Note: the PDK is modified. The flow below ran on IHP SG13G2 with a modified .lib file, in which the cells' delays, pin capacitances and power were randomly rescaled. The results are therefore not those of the original IHP SG13G2. The other PDK files (.lef, .gds, wire RC) are unchanged.

==> src/rtl/mixer_egress_if.sv <==
// Mixer-core frame bus and DAC sample stream, bundled for the egress stage.
interface mixer_egress_if #(
    parameter int AUDIO_WIDTH_P   = 24,
    parameter int DAC_WIDTH_P     = 24,
    parameter int NR_OF_OUTPUTS_P = 2
);
    logic [NR_OF_OUTPUTS_P-1:0][AUDIO_WIDTH_P-1:0] mix_data;
    logic                                          mix_valid;
    logic                                          mix_ready;
    logic                                          mix_clip;
    logic [DAC_WIDTH_P-1:0]                        dac_data;
    logic                                          dac_valid;
    logic                                          dac_ready;
    logic                                          dac_last;

    // Egress stage: accepts frames from the mixer core and drives the DAC stream
    modport master (
        input  mix_data, mix_valid, mix_clip, dac_ready,
        output mix_ready, dac_data, dac_valid, dac_last
    );

    // Surroundings: mixer core supplies frames, DAC sink supplies ready
    modport slave (
        output mix_data, mix_valid, mix_clip, dac_ready,
        input  mix_ready, dac_data, dac_valid, dac_last
    );
endinterface

==> src/rtl/mixer_egress.sv <==
// Egress stage between mixer core and DAC: captures one multi-lane frame,
// serialises it lane by lane with last on the final lane, converts sample
// width, tracks per-lane peaks, counts dropped frames and drives a clip LED.
module mixer_egress #(
    parameter int AUDIO_WIDTH_P      = 24,
    parameter int DAC_WIDTH_P        = 24,
    parameter int NR_OF_OUTPUTS_P    = 2,
    parameter int CLIP_HOLD_CYCLES_P = 625000000,
    parameter int BLINK_BIT_P        = 25,
    parameter int OVERRUN_WIDTH_P    = 16
) (
    input  logic                                          clk,
    input  logic                                          rst_n,
    mixer_egress_if.master                                bus,
    input  logic                                          cmd_clear_status,
    output logic [NR_OF_OUTPUTS_P-1:0][AUDIO_WIDTH_P-1:0] sr_peak_max,
    output logic [NR_OF_OUTPUTS_P-1:0][AUDIO_WIDTH_P-1:0] sr_peak_min,
    output logic                                          sr_overrun,
    output logic [OVERRUN_WIDTH_P-1:0]                    sr_overrun_count,
    output logic                                          clip_led
);

    localparam int IDX_W = (NR_OF_OUTPUTS_P > 1) ? $clog2(NR_OF_OUTPUTS_P) : 1;
    localparam int CNT_W = $clog2(CLIP_HOLD_CYCLES_P);

    localparam logic [0:0] ST_IDLE = 1'b0;
    localparam logic [0:0] ST_SEND = 1'b1;

    localparam logic [IDX_W-1:0]         LAST_IDX      = IDX_W'(NR_OF_OUTPUTS_P - 1);
    localparam logic [CNT_W-1:0]         HOLD_LOAD     = CNT_W'(CLIP_HOLD_CYCLES_P - 1);
    localparam logic [AUDIO_WIDTH_P-1:0] PEAK_MAX_INIT = {1'b1, {(AUDIO_WIDTH_P-1){1'b0}}};
    localparam logic [AUDIO_WIDTH_P-1:0] PEAK_MIN_INIT = {1'b0, {(AUDIO_WIDTH_P-1){1'b1}}};
    localparam logic [OVERRUN_WIDTH_P-1:0] OVR_SAT     = {OVERRUN_WIDTH_P{1'b1}};

    logic [0:0]                                    state;
    logic [NR_OF_OUTPUTS_P-1:0][AUDIO_WIDTH_P-1:0] frame_buf;
    logic [IDX_W-1:0]                              idx;
    logic [IDX_W-1:0]                              idx_next;
    logic [AUDIO_WIDTH_P-1:0]                      send_sample;
    logic [AUDIO_WIDTH_P-1:0]                      next_sample;
    logic [DAC_WIDTH_P-1:0]                        next_word;
    logic                                          capture;
    logic                                          drop;
    logic [CNT_W-1:0]                              hold_cnt;
    logic [CNT_W-1:0]                              hold_next;

    assign capture  = (state == ST_IDLE) && bus.mix_valid;
    assign drop     = (state == ST_SEND) && bus.mix_valid;
    assign idx_next = idx + 1'b1;

    // The lane following the one currently on the stream; a single-lane
    // frame never advances, so it just points at lane 0.
    if (NR_OF_OUTPUTS_P == 1) begin : g_single_lane
        assign send_sample = frame_buf[0];
    end else begin : g_multi_lane
        assign send_sample = frame_buf[idx_next];
    end

    // Lane 0 goes straight from the mixer input so it leaves on the capture edge.
    assign next_sample = (state == ST_IDLE) ? bus.mix_data[0] : send_sample;

    // Width conversion: left-justify when widening, keep the top bits
    // (arithmetic shift, rounds toward negative infinity) when narrowing.
    if (DAC_WIDTH_P == AUDIO_WIDTH_P) begin : g_conv_pass
        assign next_word = next_sample;
    end else if (DAC_WIDTH_P > AUDIO_WIDTH_P) begin : g_conv_widen
        assign next_word = {next_sample, {(DAC_WIDTH_P-AUDIO_WIDTH_P){1'b0}}};
    end else begin : g_conv_narrow
        logic [AUDIO_WIDTH_P-DAC_WIDTH_P-1:0] unused_lsbs;
        assign unused_lsbs = next_sample[AUDIO_WIDTH_P-DAC_WIDTH_P-1:0];
        assign next_word   = next_sample[AUDIO_WIDTH_P-1 -: DAC_WIDTH_P];
    end

    // Frame capture and lane-by-lane serialisation onto the DAC stream.
    always_ff @(posedge clk or negedge rst_n) begin
        if (!rst_n) begin
            state         <= ST_IDLE;
            bus.mix_ready <= 1'b1;
            bus.dac_valid <= 1'b0;
            bus.dac_last  <= 1'b0;
            bus.dac_data  <= '0;
            idx           <= '0;
            frame_buf     <= '0;
        end else if (state == ST_IDLE) begin
            if (bus.mix_valid) begin
                frame_buf     <= bus.mix_data;
                bus.dac_data  <= next_word;
                bus.dac_valid <= 1'b1;
                bus.dac_last  <= (NR_OF_OUTPUTS_P == 1);
                idx           <= '0;
                state         <= ST_SEND;
                bus.mix_ready <= 1'b0;
            end
        end else begin
            if (bus.dac_valid && bus.dac_ready) begin
                if (bus.dac_last) begin
                    bus.dac_valid <= 1'b0;
                    bus.dac_last  <= 1'b0;
                    idx           <= '0;
                    state         <= ST_IDLE;
                    bus.mix_ready <= 1'b1;
                end else begin
                    idx          <= idx_next;
                    bus.dac_data <= next_word;
                    bus.dac_last <= (idx_next == LAST_IDX);
                end
            end
        end
    end

    // Status: peaks from captured frames, dropped-frame tracking; clear wins.
    always_ff @(posedge clk or negedge rst_n) begin
        if (!rst_n) begin
            sr_peak_max      <= {NR_OF_OUTPUTS_P{PEAK_MAX_INIT}};
            sr_peak_min      <= {NR_OF_OUTPUTS_P{PEAK_MIN_INIT}};
            sr_overrun       <= 1'b0;
            sr_overrun_count <= '0;
        end else if (cmd_clear_status) begin
            sr_peak_max      <= {NR_OF_OUTPUTS_P{PEAK_MAX_INIT}};
            sr_peak_min      <= {NR_OF_OUTPUTS_P{PEAK_MIN_INIT}};
            sr_overrun       <= 1'b0;
            sr_overrun_count <= '0;
        end else begin
            if (capture) begin
                for (int i = 0; i < NR_OF_OUTPUTS_P; i++) begin
                    if ($signed(bus.mix_data[i]) > $signed(sr_peak_max[i])) begin
                        sr_peak_max[i] <= bus.mix_data[i];
                    end
                    if ($signed(bus.mix_data[i]) < $signed(sr_peak_min[i])) begin
                        sr_peak_min[i] <= bus.mix_data[i];
                    end
                end
            end
            if (drop) begin
                sr_overrun <= 1'b1;
                if (sr_overrun_count != OVR_SAT) begin
                    sr_overrun_count <= sr_overrun_count + 1'b1;
                end
            end
        end
    end

    // Next hold-counter value: a clip reloads the full window, else count down.
    always_comb begin
        hold_next = hold_cnt;
        if (bus.mix_clip) begin
            hold_next = HOLD_LOAD;
        end else if (hold_cnt != '0) begin
            hold_next = hold_cnt - 1'b1;
        end
    end

    // Hold counter and blinking LED, both registered from the same next value.
    always_ff @(posedge clk or negedge rst_n) begin
        if (!rst_n) begin
            hold_cnt <= '0;
            clip_led <= 1'b0;
        end else begin
            hold_cnt <= hold_next;
            clip_led <= (hold_next != '0) & hold_next[BLINK_BIT_P];
        end
    end

endmodule
==> src/flat_wrapper.sv <==
// flat-port wrapper written by rule: the top's interface ports become plain ports
module mixer_egress_flat 
#(
    parameter int AUDIO_WIDTH_P      = 24,
    parameter int DAC_WIDTH_P        = 24,
    parameter int NR_OF_OUTPUTS_P    = 2,
    parameter int CLIP_HOLD_CYCLES_P = 625000000,
    parameter int BLINK_BIT_P        = 25,
    parameter int OVERRUN_WIDTH_P    = 16
)
  (clk, rst_n, cmd_clear_status, sr_peak_max, sr_peak_min, sr_overrun, sr_overrun_count, clip_led, bus_mix_data, bus_mix_valid, bus_mix_clip, bus_dac_ready, bus_mix_ready, bus_dac_data, bus_dac_valid, bus_dac_last);
  mixer_egress_if #(.AUDIO_WIDTH_P(AUDIO_WIDTH_P), .DAC_WIDTH_P(DAC_WIDTH_P), .NR_OF_OUTPUTS_P(NR_OF_OUTPUTS_P)) bus_i ();
  input  logic clk;
  input  logic rst_n;
  input  logic cmd_clear_status;
  output logic [NR_OF_OUTPUTS_P-1:0][AUDIO_WIDTH_P-1:0] sr_peak_max;
  output logic [NR_OF_OUTPUTS_P-1:0][AUDIO_WIDTH_P-1:0] sr_peak_min;
  output logic sr_overrun;
  output logic [OVERRUN_WIDTH_P-1:0] sr_overrun_count;
  output logic clip_led;
  input wire logic [$bits(bus_i.mix_data)-1:0] bus_mix_data;
  input wire logic [$bits(bus_i.mix_valid)-1:0] bus_mix_valid;
  input wire logic [$bits(bus_i.mix_clip)-1:0] bus_mix_clip;
  input wire logic [$bits(bus_i.dac_ready)-1:0] bus_dac_ready;
  output wire logic [$bits(bus_i.mix_ready)-1:0] bus_mix_ready;
  output wire logic [$bits(bus_i.dac_data)-1:0] bus_dac_data;
  output wire logic [$bits(bus_i.dac_valid)-1:0] bus_dac_valid;
  output wire logic [$bits(bus_i.dac_last)-1:0] bus_dac_last;
  assign bus_i.mix_data = bus_mix_data;
  assign bus_i.mix_valid = bus_mix_valid;
  assign bus_i.mix_clip = bus_mix_clip;
  assign bus_i.dac_ready = bus_dac_ready;
  assign bus_mix_ready = bus_i.mix_ready;
  assign bus_dac_data = bus_i.dac_data;
  assign bus_dac_valid = bus_i.dac_valid;
  assign bus_dac_last = bus_i.dac_last;
  mixer_egress #(.AUDIO_WIDTH_P(AUDIO_WIDTH_P), .DAC_WIDTH_P(DAC_WIDTH_P), .NR_OF_OUTPUTS_P(NR_OF_OUTPUTS_P), .CLIP_HOLD_CYCLES_P(CLIP_HOLD_CYCLES_P), .BLINK_BIT_P(BLINK_BIT_P), .OVERRUN_WIDTH_P(OVERRUN_WIDTH_P)) u_core (.clk(clk), .rst_n(rst_n), .bus(bus_i), .cmd_clear_status(cmd_clear_status), .sr_peak_max(sr_peak_max), .sr_peak_min(sr_peak_min), .sr_overrun(sr_overrun), .sr_overrun_count(sr_overrun_count), .clip_led(clip_led));
endmodule
==> config.mk <==
export PLATFORM = ihp-sg13g2
export DESIGN_NAME = mixer_egress_flat
export DESIGN_NICKNAME = d
export VERILOG_FILES = /design/src/rtl/mixer_egress_if.sv /design/src/rtl/mixer_egress.sv /design/src/flat_wrapper.sv
export SDC_FILE = /design/constraint.sdc
export NUM_CORES = 1
export LEC_CHECK = 0
export BUFFER_PORTS_ARGS = -buffer_cell sg13g2_buf_2
export CORE_MARGIN = 18
export CORE_UTILIZATION = 40
export CTS_CLUSTER_SIZE = 6
export DETAILED_ROUTE_END_ITERATION = 7
export LIB_FILES = /design/modified/sg13g2_stdcell_typ_1p20V_25C.lib
export SYNTH_ARGS = -nofsm -noshare
export SYNTH_HDL_FRONTEND = slang
export SYNTH_SLANG_ARGS = --single-unit
==> constraint.sdc <==
create_clock -name clk -period 1.3 [get_ports clk]
set_input_delay 0.26 -clock clk [delete_from_list [all_inputs] [get_ports clk]]
set_output_delay 0.26 -clock clk [all_outputs]
set_load 0.01 [all_outputs]
==> ihp-sg13g2_excerpts/config.mk <==
# From ihp-sg13g2/config.mk (excerpt)
# A value set with ?= is a default, which the design's own settings replace.
export DONT_USE_CELLS += \
sg13g2_lgcp_1 \
sg13g2_sighold \
sg13g2_slgcp_1 \
sg13g2_dfrbp_2
export IO_PLACER_V ?= Metal2
export IO_PLACER_H ?= Metal3
export CORE_MARGIN ?= 17.5
export PLACE_DENSITY ?= 0.65
export MIN_ROUTING_LAYER    ?= Metal2
export MAX_ROUTING_LAYER    ?= Metal5
==> ihp-sg13g2_excerpts/tech.lef <==
# From ihp-sg13g2/lef/sg13g2_tech.lef (excerpt)
LAYER Metal2
  TYPE ROUTING ;
  DIRECTION VERTICAL ;
  PITCH 0.48 ;
  WIDTH 0.20 ;
END Metal2
LAYER Metal3
  TYPE ROUTING ;
  DIRECTION HORIZONTAL ;
  PITCH 0.42 ;
  WIDTH 0.20 ;
END Metal3
LAYER Metal4
  TYPE ROUTING ;
  DIRECTION VERTICAL ;
  PITCH 0.48 ;
  WIDTH 0.20 ;
END Metal4
LAYER Metal5
  TYPE ROUTING ;
  DIRECTION HORIZONTAL ;
  PITCH 0.42 ;
  WIDTH 0.20 ;
END Metal5
# From ihp-sg13g2/lef/sg13g2_stdcell.lef (excerpt)
SITE CoreSite
  CLASS CORE ;
  SIZE 0.48 BY 3.78 ;
END CoreSite
==> ihp-sg13g2_excerpts/setRC.tcl <==
# From ihp-sg13g2/setRC.tcl (excerpt)
# kohm/um and pF/um, for estimates until the routed wires are extracted.
set_layer_rc -layer Metal2 -resistance 2.53519E-03 -capacitance 1.69121E-04
set_layer_rc -layer Metal3 -resistance 1.54329E-03 -capacitance 1.82832E-04
set_layer_rc -layer Metal4 -resistance 6.31424E-04 -capacitance 1.66454E-04
set_layer_rc -layer Metal5 -resistance 6.84051E-04 -capacitance 8.57431E-05
set_wire_rc -signal -resistance 2.07259E-03 -capacitance 1.73072E-04
set_wire_rc -clock -resistance 2.48603E-03 -capacitance 1.44812E-04
==> ihp-sg13g2_excerpts/modified/cells.lib <==
/* Modified .lib (not the original IHP SG13G2 values) */
/* An excerpt, not the whole library; the values are the modified ones that the flow read. It holds,
   for a selection of cell families, the type with the most instances after synthesis (run 1). Some
   cells of the worst setup path after layout (run 1) are included. Some of that path's arcs have
   their delay table, with only the index points near the path's slews and loads. Of an arc's
   conditions, only those that set its delay on the path are kept. Further tables are examples, with
   their first few index points only. Everything else is left out. */
/* /design/modified/sg13g2_stdcell_typ_1p20V_25C.lib (modified) */
library (sg13g2_stdcell_typ_1p20V_25C) {
  delay_model : table_lookup;
  capacitive_load_unit (1,pf);
  leakage_power_unit : "1pW";
  time_unit : "1ns";
  voltage_unit : "1V";
  nom_voltage : 1.2;
  power_lut_template (POWER_7x7ds1) {
    variable_1 : input_transition_time;
    variable_2 : total_output_net_capacitance;
  }
  lu_table_template (TIMING_DELAY_7x7ds1) {
    variable_1 : input_net_transition;
    variable_2 : total_output_net_capacitance;
  }
  power_lut_template (passive_POWER_7x1ds1) {
    variable_1 : input_transition_time;
  }
  cell (sg13g2_a21oi_1) {
    area : 9.072;
    cell_leakage_power : 185.453;
    pin (Y) {
      direction : "output";
      function : "!((A1*A2)+B1)";
      max_capacitance : 0.3;
    }
    pin (A1) {
      direction : "input";
      capacitance : 0.00204947;
      rise_capacitance : 0.00203043;
      fall_capacitance : 0.00206851;
    }
    pin (A2) {
      direction : "input";
      capacitance : 0.00207365;
      rise_capacitance : 0.00210516;
      fall_capacitance : 0.00204215;
    }
    pin (B1) {
      direction : "input";
      capacitance : 0.00195724;
      rise_capacitance : 0.00200518;
      fall_capacitance : 0.0019093;
    }
  }
  cell (sg13g2_a221oi_1) {
    area : 14.5152;
    pin (Y) {
      direction : "output";
      function : "!((A1*A2)+(B1*B2)+C1)";
      max_capacitance : 0.3;
      timing () {
        related_pin : "B2";
        timing_sense : negative_unate;
        timing_type : combinational;
        when : "(A1 * !A2 * B1 * !C1)";
        cell_rise (TIMING_DELAY_7x7ds1) {
          index_1 ("0.0186, 0.0966");
          index_2 ("0.001, 0.0234");
          values ( \
            "0.113776, 0.325314", \
            "0.144443, 0.357845" \
          );
        }
      }
    }
    pin (A1) {
      direction : "input";
      capacitance : 0.00201725;
      rise_capacitance : 0.00200005;
      fall_capacitance : 0.00203446;
    }
    pin (A2) {
      direction : "input";
      capacitance : 0.00204168;
      rise_capacitance : 0.00207452;
      fall_capacitance : 0.00200885;
    }
    pin (B1) {
      direction : "input";
      capacitance : 0.00198868;
      rise_capacitance : 0.00198302;
      fall_capacitance : 0.00199434;
    }
    pin (B2) {
      direction : "input";
      capacitance : 0.002054;
      rise_capacitance : 0.00209797;
      fall_capacitance : 0.00201004;
    }
    pin (C1) {
      direction : "input";
      capacitance : 0.00194201;
      rise_capacitance : 0.00199469;
      fall_capacitance : 0.00188933;
    }
  }
  cell (sg13g2_and4_1) {
    area : 14.5152;
    cell_leakage_power : 232.421;
    pin (X) {
      direction : "output";
      function : "(A*B*C*D)";
      max_capacitance : 0.3;
      timing () {
        related_pin : "C";
        timing_sense : positive_unate;
        timing_type : combinational;
        cell_rise (TIMING_DELAY_7x7ds1) {
          index_1 ("0.0186, 0.0966");
          index_2 ("0.001, 0.0234");
          values ( \
            "0.111255, 0.179491", \
            "0.134468, 0.202941" \
          );
        }
      }
    }
    pin (A) {
      direction : "input";
      capacitance : 0.00180103;
      rise_capacitance : 0.00179086;
      fall_capacitance : 0.00181119;
    }
    pin (B) {
      direction : "input";
      capacitance : 0.0018968;
      rise_capacitance : 0.001923;
      fall_capacitance : 0.0018706;
    }
    pin (C) {
      direction : "input";
      capacitance : 0.0018933;
      rise_capacitance : 0.00192658;
      fall_capacitance : 0.00186003;
    }
    pin (D) {
      direction : "input";
      capacitance : 0.00189935;
      rise_capacitance : 0.0019398;
      fall_capacitance : 0.0018589;
    }
  }
  cell (sg13g2_buf_1) {
    area : 7.2576;
    cell_leakage_power : 185.333;
    pin (X) {
      direction : "output";
      function : "A";
      max_capacitance : 0.3;
    }
    pin (A) {
      direction : "input";
      capacitance : 0.00224076;
      rise_capacitance : 0.0022698;
      fall_capacitance : 0.00221171;
    }
  }
  cell (sg13g2_buf_4) {
    area : 14.5152;
    pin (X) {
      direction : "output";
      function : "A";
      max_capacitance : 1.2;
      timing () {
        related_pin : "A";
        timing_sense : positive_unate;
        timing_type : combinational;
        cell_rise (TIMING_DELAY_7x7ds1) {
          index_1 ("0.0966, 0.174, 0.3294");
          index_2 ("0.001, 0.0936");
          values ( \
            "0.0821703, 0.138228", \
            "0.10371, 0.161574", \
            "0.135792, 0.197572" \
          );
        }
      }
    }
    pin (A) {
      direction : "input";
      capacitance : 0.00366513;
      rise_capacitance : 0.00382061;
      fall_capacitance : 0.00350966;
    }
  }
  cell (sg13g2_dfrbpq_1) {
    area : 48.9888;
    cell_leakage_power : 924.034;
    pin (Q) {
      direction : "output";
      function : "IQ";
      max_capacitance : 0.3;
    }
    pin (CLK) {
      direction : "input";
      capacitance : 0.00235423;
      rise_capacitance : 0.00252395;
      fall_capacitance : 0.00215622;
      internal_power () {
        rise_power (passive_POWER_7x1ds1) {
          index_1 ("0.0186, 0.0966");
          values ( \
            "0.0132562, 0.0127926" \
          );
        }
      }
    }
    pin (D) {
      direction : "input";
      capacitance : 0.00120668;
      rise_capacitance : 0.0011981;
      fall_capacitance : 0.00121526;
    }
    pin (RESET_B) {
      direction : "input";
      capacitance : 0.00432366;
      rise_capacitance : 0.0043321;
      fall_capacitance : 0.00431662;
    }
    ff (IQ,IQN) {
      clear : "RESET_B'";
      clocked_on : "CLK";
      next_state : "D";
    }
  }
  cell (sg13g2_dfrbpq_2) {
    area : 50.8032;
    pin (Q) {
      direction : "output";
      function : "IQ";
      max_capacitance : 0.6;
      timing () {
        related_pin : "CLK";
        timing_sense : non_unate;
        timing_type : rising_edge;
        cell_fall (TIMING_DELAY_7x7ds1) {
          index_1 ("0.0186, 0.0966");
          index_2 ("0.001, 0.0468, 0.078");
          values ( \
            "0.0984096, 0.13521, 0.155895", \
            "0.12058, 0.157338, 0.178045" \
          );
        }
      }
    }
    pin (CLK) {
      direction : "input";
      capacitance : 0.0023622;
      rise_capacitance : 0.00253221;
      fall_capacitance : 0.00216385;
    }
    pin (D) {
      direction : "input";
      capacitance : 0.00120979;
      rise_capacitance : 0.00120133;
      fall_capacitance : 0.00121825;
    }
    pin (RESET_B) {
      direction : "input";
      capacitance : 0.00436111;
      rise_capacitance : 0.00436992;
      fall_capacitance : 0.00435378;
    }
    ff (IQ,IQN) {
      clear : "RESET_B'";
      clocked_on : "CLK";
      next_state : "D";
    }
  }
  cell (sg13g2_inv_1) {
    area : 5.4432;
    cell_leakage_power : 95.7649;
    pin (Y) {
      direction : "output";
      function : "!(A)";
      max_capacitance : 0.3;
      timing () {
        related_pin : "A";
        timing_sense : negative_unate;
        timing_type : combinational;
        cell_rise (TIMING_DELAY_7x7ds1) {
          index_1 ("0.0186, 0.0966");
          index_2 ("0.001, 0.0234");
          values ( \
            "0.0211816, 0.0874438", \
            "0.0410284, 0.1312" \
          );
        }
      }
    }
    pin (A) {
      direction : "input";
      capacitance : 0.00289612;
      rise_capacitance : 0.00294839;
      fall_capacitance : 0.00284387;
    }
  }
  cell (sg13g2_mux2_1) {
    area : 18.144;
    cell_leakage_power : 315.314;
    pin (X) {
      direction : "output";
      function : "(!S*A0)+(S*A1)";
      max_capacitance : 0.3;
      timing () {
        related_pin : "S";
        timing_sense : negative_unate;
        timing_type : combinational;
        when : "(A0 * !A1)";
        cell_fall (TIMING_DELAY_7x7ds1) {
          index_1 ("0.0186, 0.0966");
          index_2 ("0.001, 0.0234");
          values ( \
            "0.156626, 0.231293", \
            "0.194351, 0.268937" \
          );
        }
      }
      internal_power () {
        related_pin : "S";
        rise_power (POWER_7x7ds1) {
          index_1 ("0.0186, 0.0966");
          index_2 ("0.001, 0.0234");
          values ( \
            "0.00971214, 0.0101194", \
            "0.00961441, 0.010001" \
          );
        }
      }
    }
    pin (A0) {
      direction : "input";
      capacitance : 0.00197419;
      rise_capacitance : 0.00200434;
      fall_capacitance : 0.00194404;
    }
    pin (A1) {
      direction : "input";
      capacitance : 0.00204807;
      rise_capacitance : 0.0020781;
      fall_capacitance : 0.00201805;
    }
    pin (S) {
      direction : "input";
      capacitance : 0.00358572;
      rise_capacitance : 0.00361858;
      fall_capacitance : 0.00355286;
    }
  }
  cell (sg13g2_nand3_1) {
    area : 9.072;
    cell_leakage_power : 163.907;
    pin (Y) {
      direction : "output";
      function : "!(A*B*C)";
      max_capacitance : 0.3;
      timing () {
        related_pin : "A";
        timing_sense : negative_unate;
        timing_type : combinational;
        cell_rise (TIMING_DELAY_7x7ds1) {
          index_1 ("0.0186, 0.0966, 0.174");
          index_2 ("0.001, 0.0234");
          values ( \
            "0.0212634, 0.0741914", \
            "0.0409142, 0.109865", \
            "0.0506653, 0.138214" \
          );
        }
      }
    }
    pin (A) {
      direction : "input";
      capacitance : 0.00290857;
      rise_capacitance : 0.0029449;
      fall_capacitance : 0.00287224;
    }
    pin (B) {
      direction : "input";
      capacitance : 0.00303958;
      rise_capacitance : 0.00314606;
      fall_capacitance : 0.00293311;
    }
    pin (C) {
      direction : "input";
      capacitance : 0.00300896;
      rise_capacitance : 0.00313125;
      fall_capacitance : 0.00288667;
    }
  }
  cell (sg13g2_nor2_1) {
    area : 7.2576;
    cell_leakage_power : 90.3866;
    pin (Y) {
      direction : "output";
      function : "!(A+B)";
      max_capacitance : 0.3;
      internal_power () {
        related_pin : "B";
        rise_power (POWER_7x7ds1) {
          index_1 ("0.0186, 0.0966, 0.174");
          index_2 ("0.001, 0.0234");
          values ( \
            "0.0021685, 0.0025741", \
            "0.00208752, 0.0023282", \
            "0.00223711, 0.00230673" \
          );
        }
      }
    }
    pin (A) {
      direction : "input";
      capacitance : 0.00200685;
      rise_capacitance : 0.00198804;
      fall_capacitance : 0.00202566;
    }
    pin (B) {
      direction : "input";
      capacitance : 0.00192658;
      rise_capacitance : 0.00197523;
      fall_capacitance : 0.00187792;
    }
  }
  cell (sg13g2_nor3_2) {
    area : 16.3296;
    pin (Y) {
      direction : "output";
      function : "!(A+B+C)";
      max_capacitance : 0.6;
      timing () {
        related_pin : "C";
        timing_sense : negative_unate;
        timing_type : combinational;
        cell_rise (TIMING_DELAY_7x7ds1) {
          index_1 ("0.0186, 0.0966, 0.174");
          index_2 ("0.001, 0.0468");
          values ( \
            "0.0314826, 0.172398", \
            "0.0472786, 0.192331", \
            "0.0569779, 0.213145" \
          );
        }
      }
    }
    pin (A) {
      direction : "input";
      capacitance : 0.0038014;
      rise_capacitance : 0.00375798;
      fall_capacitance : 0.00384481;
    }
    pin (B) {
      direction : "input";
      capacitance : 0.00379619;
      rise_capacitance : 0.0037951;
      fall_capacitance : 0.00379727;
    }
    pin (C) {
      direction : "input";
      capacitance : 0.00367742;
      rise_capacitance : 0.00379048;
      fall_capacitance : 0.00356436;
    }
  }
  cell (sg13g2_o21ai_1) {
    area : 9.072;
    cell_leakage_power : 195.026;
    pin (Y) {
      direction : "output";
      function : "!((A1+A2)*B1)";
      max_capacitance : 0.3;
      timing () {
        related_pin : "A1";
        timing_sense : negative_unate;
        timing_type : combinational;
        cell_rise (TIMING_DELAY_7x7ds1) {
          index_1 ("0.0186, 0.0966");
          index_2 ("0.001, 0.0234");
          values ( \
            "0.0414417, 0.138649", \
            "0.0591159, 0.15874" \
          );
        }
      }
    }
    pin (A1) {
      direction : "input";
      capacitance : 0.00273096;
      rise_capacitance : 0.00280599;
      fall_capacitance : 0.00265593;
    }
    pin (A2) {
      direction : "input";
      capacitance : 0.00270589;
      rise_capacitance : 0.00285731;
      fall_capacitance : 0.00255446;
    }
    pin (B1) {
      direction : "input";
      capacitance : 0.0025998;
      rise_capacitance : 0.00267269;
      fall_capacitance : 0.00252691;
    }
  }
  cell (sg13g2_or4_1) {
    area : 14.5152;
    cell_leakage_power : 172.512;
    pin (X) {
      direction : "output";
      function : "(A+B+C+D)";
      max_capacitance : 0.3;
      timing () {
        related_pin : "A";
        timing_sense : positive_unate;
        timing_type : combinational;
        cell_rise (TIMING_DELAY_7x7ds1) {
          index_1 ("0.0186, 0.0966, 0.174");
          index_2 ("0.001, 0.0234");
          values ( \
            "0.0682255, 0.138563", \
            "0.111736, 0.181919", \
            "0.141803, 0.213233" \
          );
        }
      }
    }
    pin (A) {
      direction : "input";
      capacitance : 0.00222555;
      rise_capacitance : 0.00223688;
      fall_capacitance : 0.00221422;
    }
    pin (B) {
      direction : "input";
      capacitance : 0.00214755;
      rise_capacitance : 0.00217774;
      fall_capacitance : 0.00211737;
    }
    pin (C) {
      direction : "input";
      capacitance : 0.00211938;
      rise_capacitance : 0.00216322;
      fall_capacitance : 0.00207554;
    }
    pin (D) {
      direction : "input";
      capacitance : 0.00204877;
      rise_capacitance : 0.00213845;
      fall_capacitance : 0.00195909;
    }
  }
  cell (sg13g2_xnor2_1) {
    area : 14.5152;
    cell_leakage_power : 214.244;
    pin (Y) {
      direction : "output";
      function : "!(A^B)";
      max_capacitance : 0.3;
    }
    pin (A) {
      direction : "input";
      capacitance : 0.00432878;
      rise_capacitance : 0.00435433;
      fall_capacitance : 0.00430322;
    }
    pin (B) {
      direction : "input";
      capacitance : 0.003918;
      rise_capacitance : 0.0039344;
      fall_capacitance : 0.0039016;
    }
  }
  cell (sg13g2_xor2_1) {
    area : 14.5152;
    pin (X) {
      direction : "output";
      function : "(A^B)";
      max_capacitance : 0.3;
      timing () {
        related_pin : "B";
        timing_sense : positive_unate;
        timing_type : combinational;
        when : "!A";
        cell_fall (TIMING_DELAY_7x7ds1) {
          index_1 ("0.0186, 0.0966, 0.174");
          index_2 ("0.001, 0.0234");
          values ( \
            "0.0922995, 0.161739", \
            "0.127883, 0.198969", \
            "0.152114, 0.224988" \
          );
        }
      }
    }
    pin (A) {
      direction : "input";
      capacitance : 0.00442386;
      rise_capacitance : 0.00447651;
      fall_capacitance : 0.0043712;
    }
    pin (B) {
      direction : "input";
      capacitance : 0.00395442;
      rise_capacitance : 0.00401691;
      fall_capacitance : 0.00389193;
    }
  }
}
# results with the modified .lib
# After elaboration in Yosys (flattened, before gate mapping)
# Index checks and enable logic that the tools add are counted.
[totals] reg_bits=220 input_bits=54 out_inout_bits=141 elab_cells=88
[op_classes] add_sub_neg=3 magnitude_cmp=5 n_eq_ne=4 n_mux=37 bitwise=2 reduce_logical=22
[op_table] cell="$mux 24" n=11
[op_table] cell="$mux 48" n=4
[op_table] cell="$mux 30" n=2
[op_table] cell="$reduce_bool 30->1" n=2
[op_table] cell="$gt 24x24->1" n=2
[op_table] cell="$lt 24x24->1" n=2
[op_table] cell="$mux 16" n=3
[op_table] cell="$sub 30x1->30 const B" n=1
[op_table] cell="$mux 1" n=17
[op_table] cell="$add 16x1->16 const B" n=1
[op_table] cell="$ne 16x16->1 const B" n=1
[op_table] cell="$reduce_bool 2->1" n=8
[op_table] cell="$reduce_and 2->1" n=7
[op_table] cell="$reduce_and 3->1" n=2
[op_table] cell="$ne 2x2->1 const B" n=2
[op_table] cell="$logic_and 1x1->1" n=3
[op_table] cell="$lt 1x2->1 const B" n=1
[op_table] cell="$ne 2x1->1 const B" n=1
[op_table] cell="$add 1x1->1 const B" n=1
[op_table] cell="$and 1x1->1" n=1
[op_table] cell="$not 1->1" n=1

# Logic depth before layout (Yosys ltp)
# Gate-level depths: netlist (run 1).
[logic_depth] word_depth=7 ltp_mapped=11 ltp_nobuf=7

# Worst setup path before layout (run 1)
# OpenSTA, ideal clock, no wires.
[synth_path] path_kind="in2reg" startpoint="input port bus_mix_data[8]" endpoint="register u_core.sr_peak_max[4] in the netlist's numbering" setup_time_ps=72 t_arrival_ps=1281 t_required_ps=1228 setup_slack_ps=-54 stages=10 path_buffers=3 cell_sequence="buf_8 -> xor2_1 -> nor3_1 -> and4_1 -> and4_2 -> a21oi_2 -> a221oi_1 -> buf_4 -> buf_16 -> mux2_1"
[synth_between] elab_chain_len=3
[synth_rtl] item="from (decl)" line="flat_wrapper.sv:21" text="input wire logic [$bits(bus_i.mix_data)-1:0] bus_mix_data;"
[synth_rtl] item="$gt 24x24->1" line="mixer_egress.sv:126" text="if ($signed(bus.mix_data[i]) > $signed(sr_peak_max[i])) begin"
[synth_rtl] item="$reduce_bool 2->1 (no source line)"
[synth_rtl] item="$reduce_and 2->1 (no source line)"
[synth_rtl] item="to (signal assigned)" line="mixer_egress.sv:114" text="sr_peak_max <= {NR_OF_OUTPUTS_P{PEAK_MAX_INIT}};"
[synth_rtl] item="to (signal assigned)" line="mixer_egress.sv:119" text="sr_peak_max <= {NR_OF_OUTPUTS_P{PEAK_MAX_INIT}};"
[synth_rtl] item="to (signal, indexed assignment)" line="mixer_egress.sv:127" text="sr_peak_max[i] <= bus.mix_data[i];"
[synth_rtl] item="to (decl)" line="mixer_egress.sv:16" text="output logic [NR_OF_OUTPUTS_P-1:0][AUDIO_WIDTH_P-1:0] sr_peak_max,"
# No other way between the ends.
# A chain may end at the register's enable or synchronous reset.

# Worst setup path after layout (run 1)
[layout_path] startpoint="register u_core.sr_peak_max[8] in the netlist's numbering" endpoint="register u_core.sr_peak_max[8] in the netlist's numbering"
[layout_between] elab_chain_len=3
[layout_rtl] item="$gt 24x24->1" line="mixer_egress.sv:126"
[layout_rtl] item="$reduce_bool 2->1 (no source line)"
[layout_rtl] item="$reduce_and 2->1 (no source line)"
# No other way between the ends.

# Cells and area after synthesis (run 1), for the excerpt's cell types
[synth_cells_by_type] lib_cell="dfrbpq_1" n=195 area_um2=9552.8
[synth_cells_by_type] lib_cell="nor2_1" n=169 area_um2=1226.5
[synth_cells_by_type] lib_cell="inv_1" n=109 area_um2=593.3
[synth_cells_by_type] lib_cell="buf_1" n=104 area_um2=754.8
[synth_cells_by_type] lib_cell="o21ai_1" n=98 area_um2=889.1
[synth_cells_by_type] lib_cell="nand3_1" n=93 area_um2=843.7
[synth_cells_by_type] lib_cell="a21oi_1" n=73 area_um2=662.3
[synth_cells_by_type] lib_cell="mux2_1" n=61 area_um2=1106.8
[synth_cells_by_type] lib_cell="xnor2_1" n=43 area_um2=624.2
[synth_cells_by_type] lib_cell="or4_1" n=28 area_um2=406.4
[synth_cells_by_type] lib_cell="xor2_1" n=24 area_um2=348.4
[synth_cells_by_type] lib_cell="a221oi_1" n=19 area_um2=275.8
[synth_cells_by_type] lib_cell="and4_1" n=9 area_um2=130.6
[synth_cells_by_type] lib_cell="buf_4" n=8 area_um2=116.1
[synth_cells_by_type] lib_cell="types not in the excerpt (24)" n=520 area_um2=5240.3
[synth_cells_by_type] lib_cell="total" n=1553 area_um2=22771.1

# Cell delays on the worst setup path of the routed design (run 1)
# Loads are pin plus wire capacitance. Wire resistance can move a delay away from a plain table lookup.
[layout_launch] path_kind="reg2reg" launch_clk_at_ns=0.2591
[layout_path_arcs] lib_cell="dfrbpq_2" pins="CLK -> Q" edge_in_out="rise -> fall" wire_delay_in_ns=0.0000 input_slew_ns=0.0203 fanout=2 load_cap_pF=0.0113 arc_delay_ns=0.1071 t_out_ns=0.3662
[layout_path_arcs] lib_cell="xor2_1" pins="B -> X" edge_in_out="fall -> fall" wire_delay_in_ns=0.0001 input_slew_ns=0.0182 fanout=1 load_cap_pF=0.0048 arc_delay_ns=0.1038 t_out_ns=0.4702
[layout_path_arcs] lib_cell="nor3_2" pins="C -> Y" edge_in_out="fall -> rise" wire_delay_in_ns=0.0000 input_slew_ns=0.0544 fanout=1 load_cap_pF=0.0113 arc_delay_ns=0.0708 t_out_ns=0.5411
[layout_path_arcs] lib_cell="and4_1" pins="C -> X" edge_in_out="rise -> rise" wire_delay_in_ns=0.0002 input_slew_ns=0.0727 fanout=2 load_cap_pF=0.0145 arc_delay_ns=0.1685 t_out_ns=0.7098
[layout_path_arcs] lib_cell="and4_2" pins="A -> X" edge_in_out="rise -> rise" wire_delay_in_ns=0.0003 input_slew_ns=0.0674 fanout=1 load_cap_pF=0.0076 arc_delay_ns=0.1448 t_out_ns=0.8548
[layout_path_arcs] lib_cell="a21oi_2" pins="A1 -> Y" edge_in_out="rise -> fall" wire_delay_in_ns=0.0001 input_slew_ns=0.0411 fanout=2 load_cap_pF=0.0067 arc_delay_ns=0.0600 t_out_ns=0.9150
[layout_path_arcs] lib_cell="a221oi_1" pins="B2 -> Y" edge_in_out="fall -> rise" wire_delay_in_ns=0.0001 input_slew_ns=0.0448 fanout=2 load_cap_pF=0.0082 arc_delay_ns=0.1921 t_out_ns=1.1071
[layout_path_arcs] lib_cell="buf_4" pins="A -> X" edge_in_out="rise -> rise" wire_delay_in_ns=0.0000 input_slew_ns=0.1815 fanout=7 load_cap_pF=0.0652 arc_delay_ns=0.1447 t_out_ns=1.2519
[layout_path_arcs] lib_cell="buf_8" pins="A -> X" edge_in_out="rise -> rise" wire_delay_in_ns=0.0012 input_slew_ns=0.0611 fanout=7 load_cap_pF=0.0350 arc_delay_ns=0.0655 t_out_ns=1.3186
[layout_path_arcs] lib_cell="mux2_1" pins="S -> X" edge_in_out="rise -> fall" wire_delay_in_ns=0.0003 input_slew_ns=0.0231 fanout=1 load_cap_pF=0.0051 arc_delay_ns=0.1724 t_out_ns=1.4913
[layout_capture] t_arrival_ns=1.4914 t_required_ns=1.4874 setup_slack_ns=-0.0040

# results with the modified .lib
==> results.yml, run 1 <==
clocking:
  clockBufferDepth: 3
  clockRootBuffer: "buf_8"
  cts_max_level: 5
  cts_buffers: 49
  clk_latency_ns: 0.26
  cts.sink_count: 195
  cts_tree: "built"
  path_clk_slew_ns: 0.02
  cts_hold_buf: 0
outcome:
  failed_checks: "fanout limit, setup timing"
  status: "finished, violations left"
sta:
  whs_ns: 0.152
  setup_ws_ns: -0.00400
  setup_viol: 2
  setup-tns-final_ns: -0.00431
  fanout_violations: 1
  min_period_ns: 1.30
  rsz0062_at_grt: "yes"
  min_period_over_period: 1.00
  hold_viol_final: 0
  skew_ns: 0.00901
  worst_pin_slew_ns: 0.335
  max_freq_ghz: 0.767
  slew_headroom: 0.866
  final_max_slew_viol_count: 0
layout:
  layout-drive-gt1-share: 0.172
  fin_util: 0.487
  fin_nets: 1995
  area_growth_pct: 19.4
  antenna_cells: 0
routing:
  num_vias: 12200
  drcViolationCount: 0
  avgViaCountPerCell: 6.26
  ant_nets: 0
  routedWlPerCell_microns: 29.7
  routed_wl_microns: 57700
  firstDrtPassIters: 5
  drt_iter0_drc: 641
floorplanning:
  die_h_microns: 275
  start_util: 0.408
  die_w_microns: 275
  die_area_sq_um: 75400
  io_pins: 195
  core_sq_um: 55800
  num_rows: 62
  nWellTaps: 0
grt:
  grt_use_metal3: 0.164
  grt_max_degree: 17
  grt_pass1_wl_microns: 87700
  grt.metal4_usage: 0.00690
  gr-usage-all-layers: 0.0985
  antenna_found_initial: 0
  grt-ovfl-total: 0
  grt_pass1_vias: 12500
  use_metal2: 0.231
  busiest_layer: "Metal2"
yosys:
  synthDistinctLibCells: 38
  yosysMostFrequentCell: "dfrbpq_1"
  yosysSeqAreaShare: 0.420
  syn_area_sq_um: 22800
  synth_flop_cell: "dfrbpq_1"
  yosys_register_bits: 195
  synth_common_cells: "dfrbpq_1 (195), nor2_1 (169), inv_1 (109), buf_1 (104), o21ai_1 (98)"
  synth.largest_area_cell: "dfrbpq_1"
  synth_fp_nets: 1607
  yosysWarnings: 1
  synthCells: 1553
  syn_avg_cell_area_sq_um: 14.7
  synth.area.top_cells: "dfrbpq_1 (42%), nor2_1 (5.4%), mux2_1 (4.9%)"
  synth.top_cell.area_share: 0.420
critical_path:
  reg2reg_from: "u_core.sr_peak_max[8]"
  cp_max_fo: 7
  startpoint_type: "flip-flop"
  endpoint_kind: "flip-flop"
  critPathLaunch: "u_core.sr_peak_max[8]"
  path_class: "reg -> reg"
  crit_required_ns: 1.49
  arrival_ns: 1.49
placement:
  hpwl_microns: 46700
  numPortBuffers: 194
  gp_congestion: 0.535
flow_run:
  drv_cap: 0
hold_path:
  hold_path_class: "in -> async"
power_and_ir_drop:
  p_per_area_nw_per_um2: 683
  peakVddDrop_mv: 9.60
  p_leak_uw: 2.19
through the flow:
| step | cells | power [uW] | setup slack [ns] | cell area [sq um] |
|---|---|---|---|---|
| 6_report | 1942 | 18600 | -0.00400 | 27200 |
| 5_1_grt | 1942 | 19100 | -0.0982 | 27200 |
| 4_1_cts | 1938 | 18700 | -0.00942 | 27100 |
| 3_5_place_dp | 1886 | 12500 | -0.214 | 25600 |
| 3_3_place_gp | 1886 | 12500 | -0.196 | 25600 |
| 2_1_floorplan | 1553 | 11600 | -0.00599 | 22800 |
sequential cells by signal, indices dropped and copies added (netlist names):
name and cells:
u_core.bus.dac_data 24, u_core.bus.dac_last 1, u_core.bus.dac_valid 1, u_core.bus.mix_ready 1
u_core.frame_buf 24, u_core.hold_cnt 30, u_core.sr_overrun 1, u_core.sr_overrun_count 16
u_core.sr_peak_max 48, u_core.sr_peak_min 48, u_core.state 1
path summary, 6_finish.rpt:
check / to / slack, ns / cells past startpoint
max: u_core.sr_peak_max[8] / -0.004 / 9
min: u_core.sr_peak_max[42] / 0.15 / 1
max reg2reg: u_core.sr_peak_max[8] / -0.004 / 9
min reg2reg: u_core.frame_buf[47] / 0.17 / 2
max in group asynchronous: u_core.sr_peak_max[7] / 0.76 / 4
min in group clk: u_core.state / 0.15 / 3
cell type report:
class / count / area [sq um]
clock buffers: 52 / 1530
inverters: 114 / 651
multi-input cells: 1090 / 11100
repair buffers: 491 / 4330
fillers: 3359 / 28600
flip-flops and latches: 195 / 9560
worst max-delay path, stage by stage, from the launching register on:
cell and delay [ns]:
dfrbpq_2 0.11, xor2_1 0.10, nor3_2 0.07, and4_1 0.17, and4_2 0.14, a21oi_2 0.06
a221oi_1 0.19, buf_4 0.14, buf_8 0.07, mux2_1 0.17
logic make-up (layout without fill, tap and decap cells):
group / after synthesis / count (layout) / synth area share
multiplexers: 62 / 62 / 0.0495
flip-flops: 195 / 195 / 0.420
XOR/XNOR: 67 / 67 / 0.0427
AND/OR/NAND/NOR: 708 / 708 / 0.283
AO/OA/AOI/OAI: 253 / 253 / 0.112
buffers and inverters: 268 / 657 / 0.0928
placed cells by master (no fill, tap or decap), types with 68 or more instances in the layout:
cell type / synthesis / final
buf_1: 104 / 227
nand3_1: 93 / 93
nand2b_1: 70 / 70
nand4_1: 68 / 68
nor2_1: 169 / 169
buf_2: 32 / 241
dfrbpq_1: 195 / 192
nor2b_1: 94 / 94
inv_1: 109 / 109
a21oi_1: 73 / 73
o21ai_1: 98 / 98
layer usage:
layer / up-vias / wire length, microns
Metal4: 4 / 2160
Metal1: 6232 / -
Metal3: 310 / 26700
Metal5: - / 34
Metal2: 5609 / 28800
power breakdown:
| group | switching [uW] | internal (uW) |
|---|---|---|
| registers | 228 | 10600 |
| clock network | 1850 | 4310 |
| logic | 853 | 772 |
| total | 2930 | 15700 |
timing repair:
action,4_1_cts,5_1_grt
gates resized for setup,1,4
gates cloned,0,0
setup buffers,0,5
setup endpoints to repair,8,39
pin swaps,0,9
(Power assumes the default switching activity.)
==> run 2: changes to the inputs <==
--- a/config.mk
+++ b/config.mk
@@ -14,3 +14,4 @@
 export SYNTH_ARGS = -nofsm -noshare
 export SYNTH_HDL_FRONTEND = slang
 export SYNTH_SLANG_ARGS = --single-unit
+export TNS_END_PERCENT = 20
==> constraint.sdc (replaced) <==
create_clock -name clk -period 1.3 [get_ports clk]
set_input_delay 0.26 -clock clk [delete_from_list [all_inputs] [get_ports clk]]
set_output_delay 0.26 -clock clk [all_outputs]
set_load 0.005 [all_outputs]
# results with the modified .lib
==> results.yml, run 2 (synthesis results as in run 1) <==
outcome:
  status: "finished, violations left"
  failed_checks: "fanout limit"
critical_path:
  r2r_cells: 9
  cp_cell_sequence: "xor2_1, nor3_2, and4_1, and4_2, a21oi_2, a221oi_1, buf_4, buf_8, mux2_1"
  regToRegSetupSlack_ns: 0.002
  endpoint_kind: "flip-flop"
  critPathMaxStageDelay_ns: 0.19
  cp_max_fo: 7
  path_class: "reg -> reg"
  cp_slowest_cell: "a221oi_1"
  arrival_ns: 1.49
  rr_endpoint: "u_core.sr_peak_max[8]"
  crit_required_ns: 1.49
  reg2reg_from: "u_core.sr_peak_max[8]"
  startpoint_type: "flip-flop"
hold_path:
  hold_path_class: "in -> async"
clocking:
  clockBufferDepth: 3
  cts_hold_buf: 0
  cts_tree: "built"
  cts_buffers: 49
  path_clk_slew_ns: 0.02
  clockRootBuffer: "buf_8"
  cts_max_level: 5
  clk_latency_ns: 0.26
  cts.sink_count: 195
sta:
  skew_ns: 0.00867
  setup-tns-final_ns: 0
  setup_viol: 0
  whs_ns: 0.152
  worst_pin_slew_ns: 0.326
  min_period_ns: 1.30
  final_max_slew_viol_count: 0
  hold_viol_final: 0
  rsz0062_at_grt: "yes"
  max_freq_ghz: 0.770
  min_period_over_period: 0.999
  fanout_violations: 1
  slew_headroom: 0.870
layout:
  antenna_cells: 0
  nFillCells: 3360
  layout-drive-gt1-share: 0.171
  reg_top3: "u_core.sr_peak_max: 48 flops, u_core.sr_peak_min: 48 flops, u_core.hold_cnt: 30 flops"
  fin_nets: 1991
  most-common-layout-cells: "buf_2 (241), buf_1 (223), dfrbpq_1 (193)"
  area_growth_pct: 19.2
  final_common_cell: "buf_2"
floorplanning:
  die_w_microns: 275
  core_sq_um: 55800
  num_rows: 62
  start_util: 0.408
  die_area_sq_um: 75400
  nWellTaps: 0
  io_pins: 195
  die_h_microns: 275
routing:
  firstDrtPassIters: 5
  avgViaCountPerCell: 6.27
  routedWlPerCell_microns: 29.8
  ant_nets: 0
  drcViolationCount: 0
  routed_wl_microns: 57700
  num_vias: 12200
  drt_iter0_drc: 594
grt:
  gr-usage-all-layers: 0.0985
  grt_pass1_wl_microns: 87700
  grt_pass1_vias: 12500
  grt-ovfl-total: 0
  antenna_found_initial: 0
  grt_max_degree: 17
power_and_ir_drop:
  peakVddDrop_mv: 9.59
  p_leak_uw: 2.19
  p_per_area_nw_per_um2: 682
placement:
  hpwl_microns: 46700
  numPortBuffers: 194
  gp_congestion: 0.535
flow_run:
  drv_cap: 0
[run 2: changes by cell type in the layout (fill, tap and decap cells not counted), sizes merged]
cell and delta:
buf -4
[run 2: critical path: cells and delay by family, from the launching register on]
family	cells	cell delay, ns
compound gates	2	0.25
xor+xnor	1	0.10
flops	1	0.11
simple gates	3	0.38
buf+inv	2	0.20
mux	1	0.17
[run 2: worst max path at each step]
| stage | depth (start not counted) | from | endpoint |
|---|---|---|---|
| after detailed placement | 11 | bus_mix_data[8] | u_core.sr_peak_max[8] |
| after floorplan | 10 | bus_mix_data[12] | u_core.sr_peak_max[4] |
| after global routing | 10 | u_core.sr_peak_max[13] | u_core.sr_peak_max[7] |
| after CTS | 10 | u_core.sr_peak_max[8] | u_core.sr_peak_max[8] |
| after global placement | 11 | bus_mix_data[8] | u_core.sr_peak_max[13] |
| final | 9 | u_core.sr_peak_max[8] | u_core.sr_peak_max[8] |
[run 2: layout make-up]
| class | count | area (sq um) | share of cell area |
|---|---|---|---|
| multi-input combinational | 1090 | 11100 | 0.409 |
| sequential | 195 | 9560 | 0.352 |
| timing repair buffer | 487 | 4300 | 0.158 |
| clock buffer | 52 | 1530 | 0.0564 |
| inverter | 114 | 651 | 0.0240 |
[run 2: where the power goes]
part / total, uW / internal [uW] / switching, uW
Combinational: 1550 / 768 / 779
Clock: 6170 / 4310 / 1860
Sequential: 10800 / 10600 / 230
[run 2: layer usage]
metal / track usage / wire length (microns)
Metal5: 0 / 0
Metal4: 0.00690 / 2170
Metal3: 0.164 / 26800
Metal2: 0.231 / 28700
[run 2: stage by stage]
| stage | instance area, sq um | utilization | worst slack (ns) | instances | power, uW |
|---|---|---|---|---|---|
| 2_1_floorplan | 22800 | - | -0.00596 | 1553 | 11500 |
| 3_5_place_dp | 25600 | 0.459 | -0.214 | 1886 | 12500 |
| 4_1_cts | 27100 | 0.487 | -0.00942 | 1938 | 18600 |
| 6_report | 27200 | 0.487 | 0.00182 | 1938 | 18500 |
| 5_1_grt | 27200 | 0.487 | -0.0983 | 1938 | 19000 |
| 3_3_place_gp | 25600 | 0.459 | -0.196 | 1886 | 12400 |
[run 2: what timing repair did]
item,CTS,global route
setup buffers,0,1
setup endpoints to repair,8,39
gates cloned,0,0
pin swaps,0,9
resized for setup,1,2
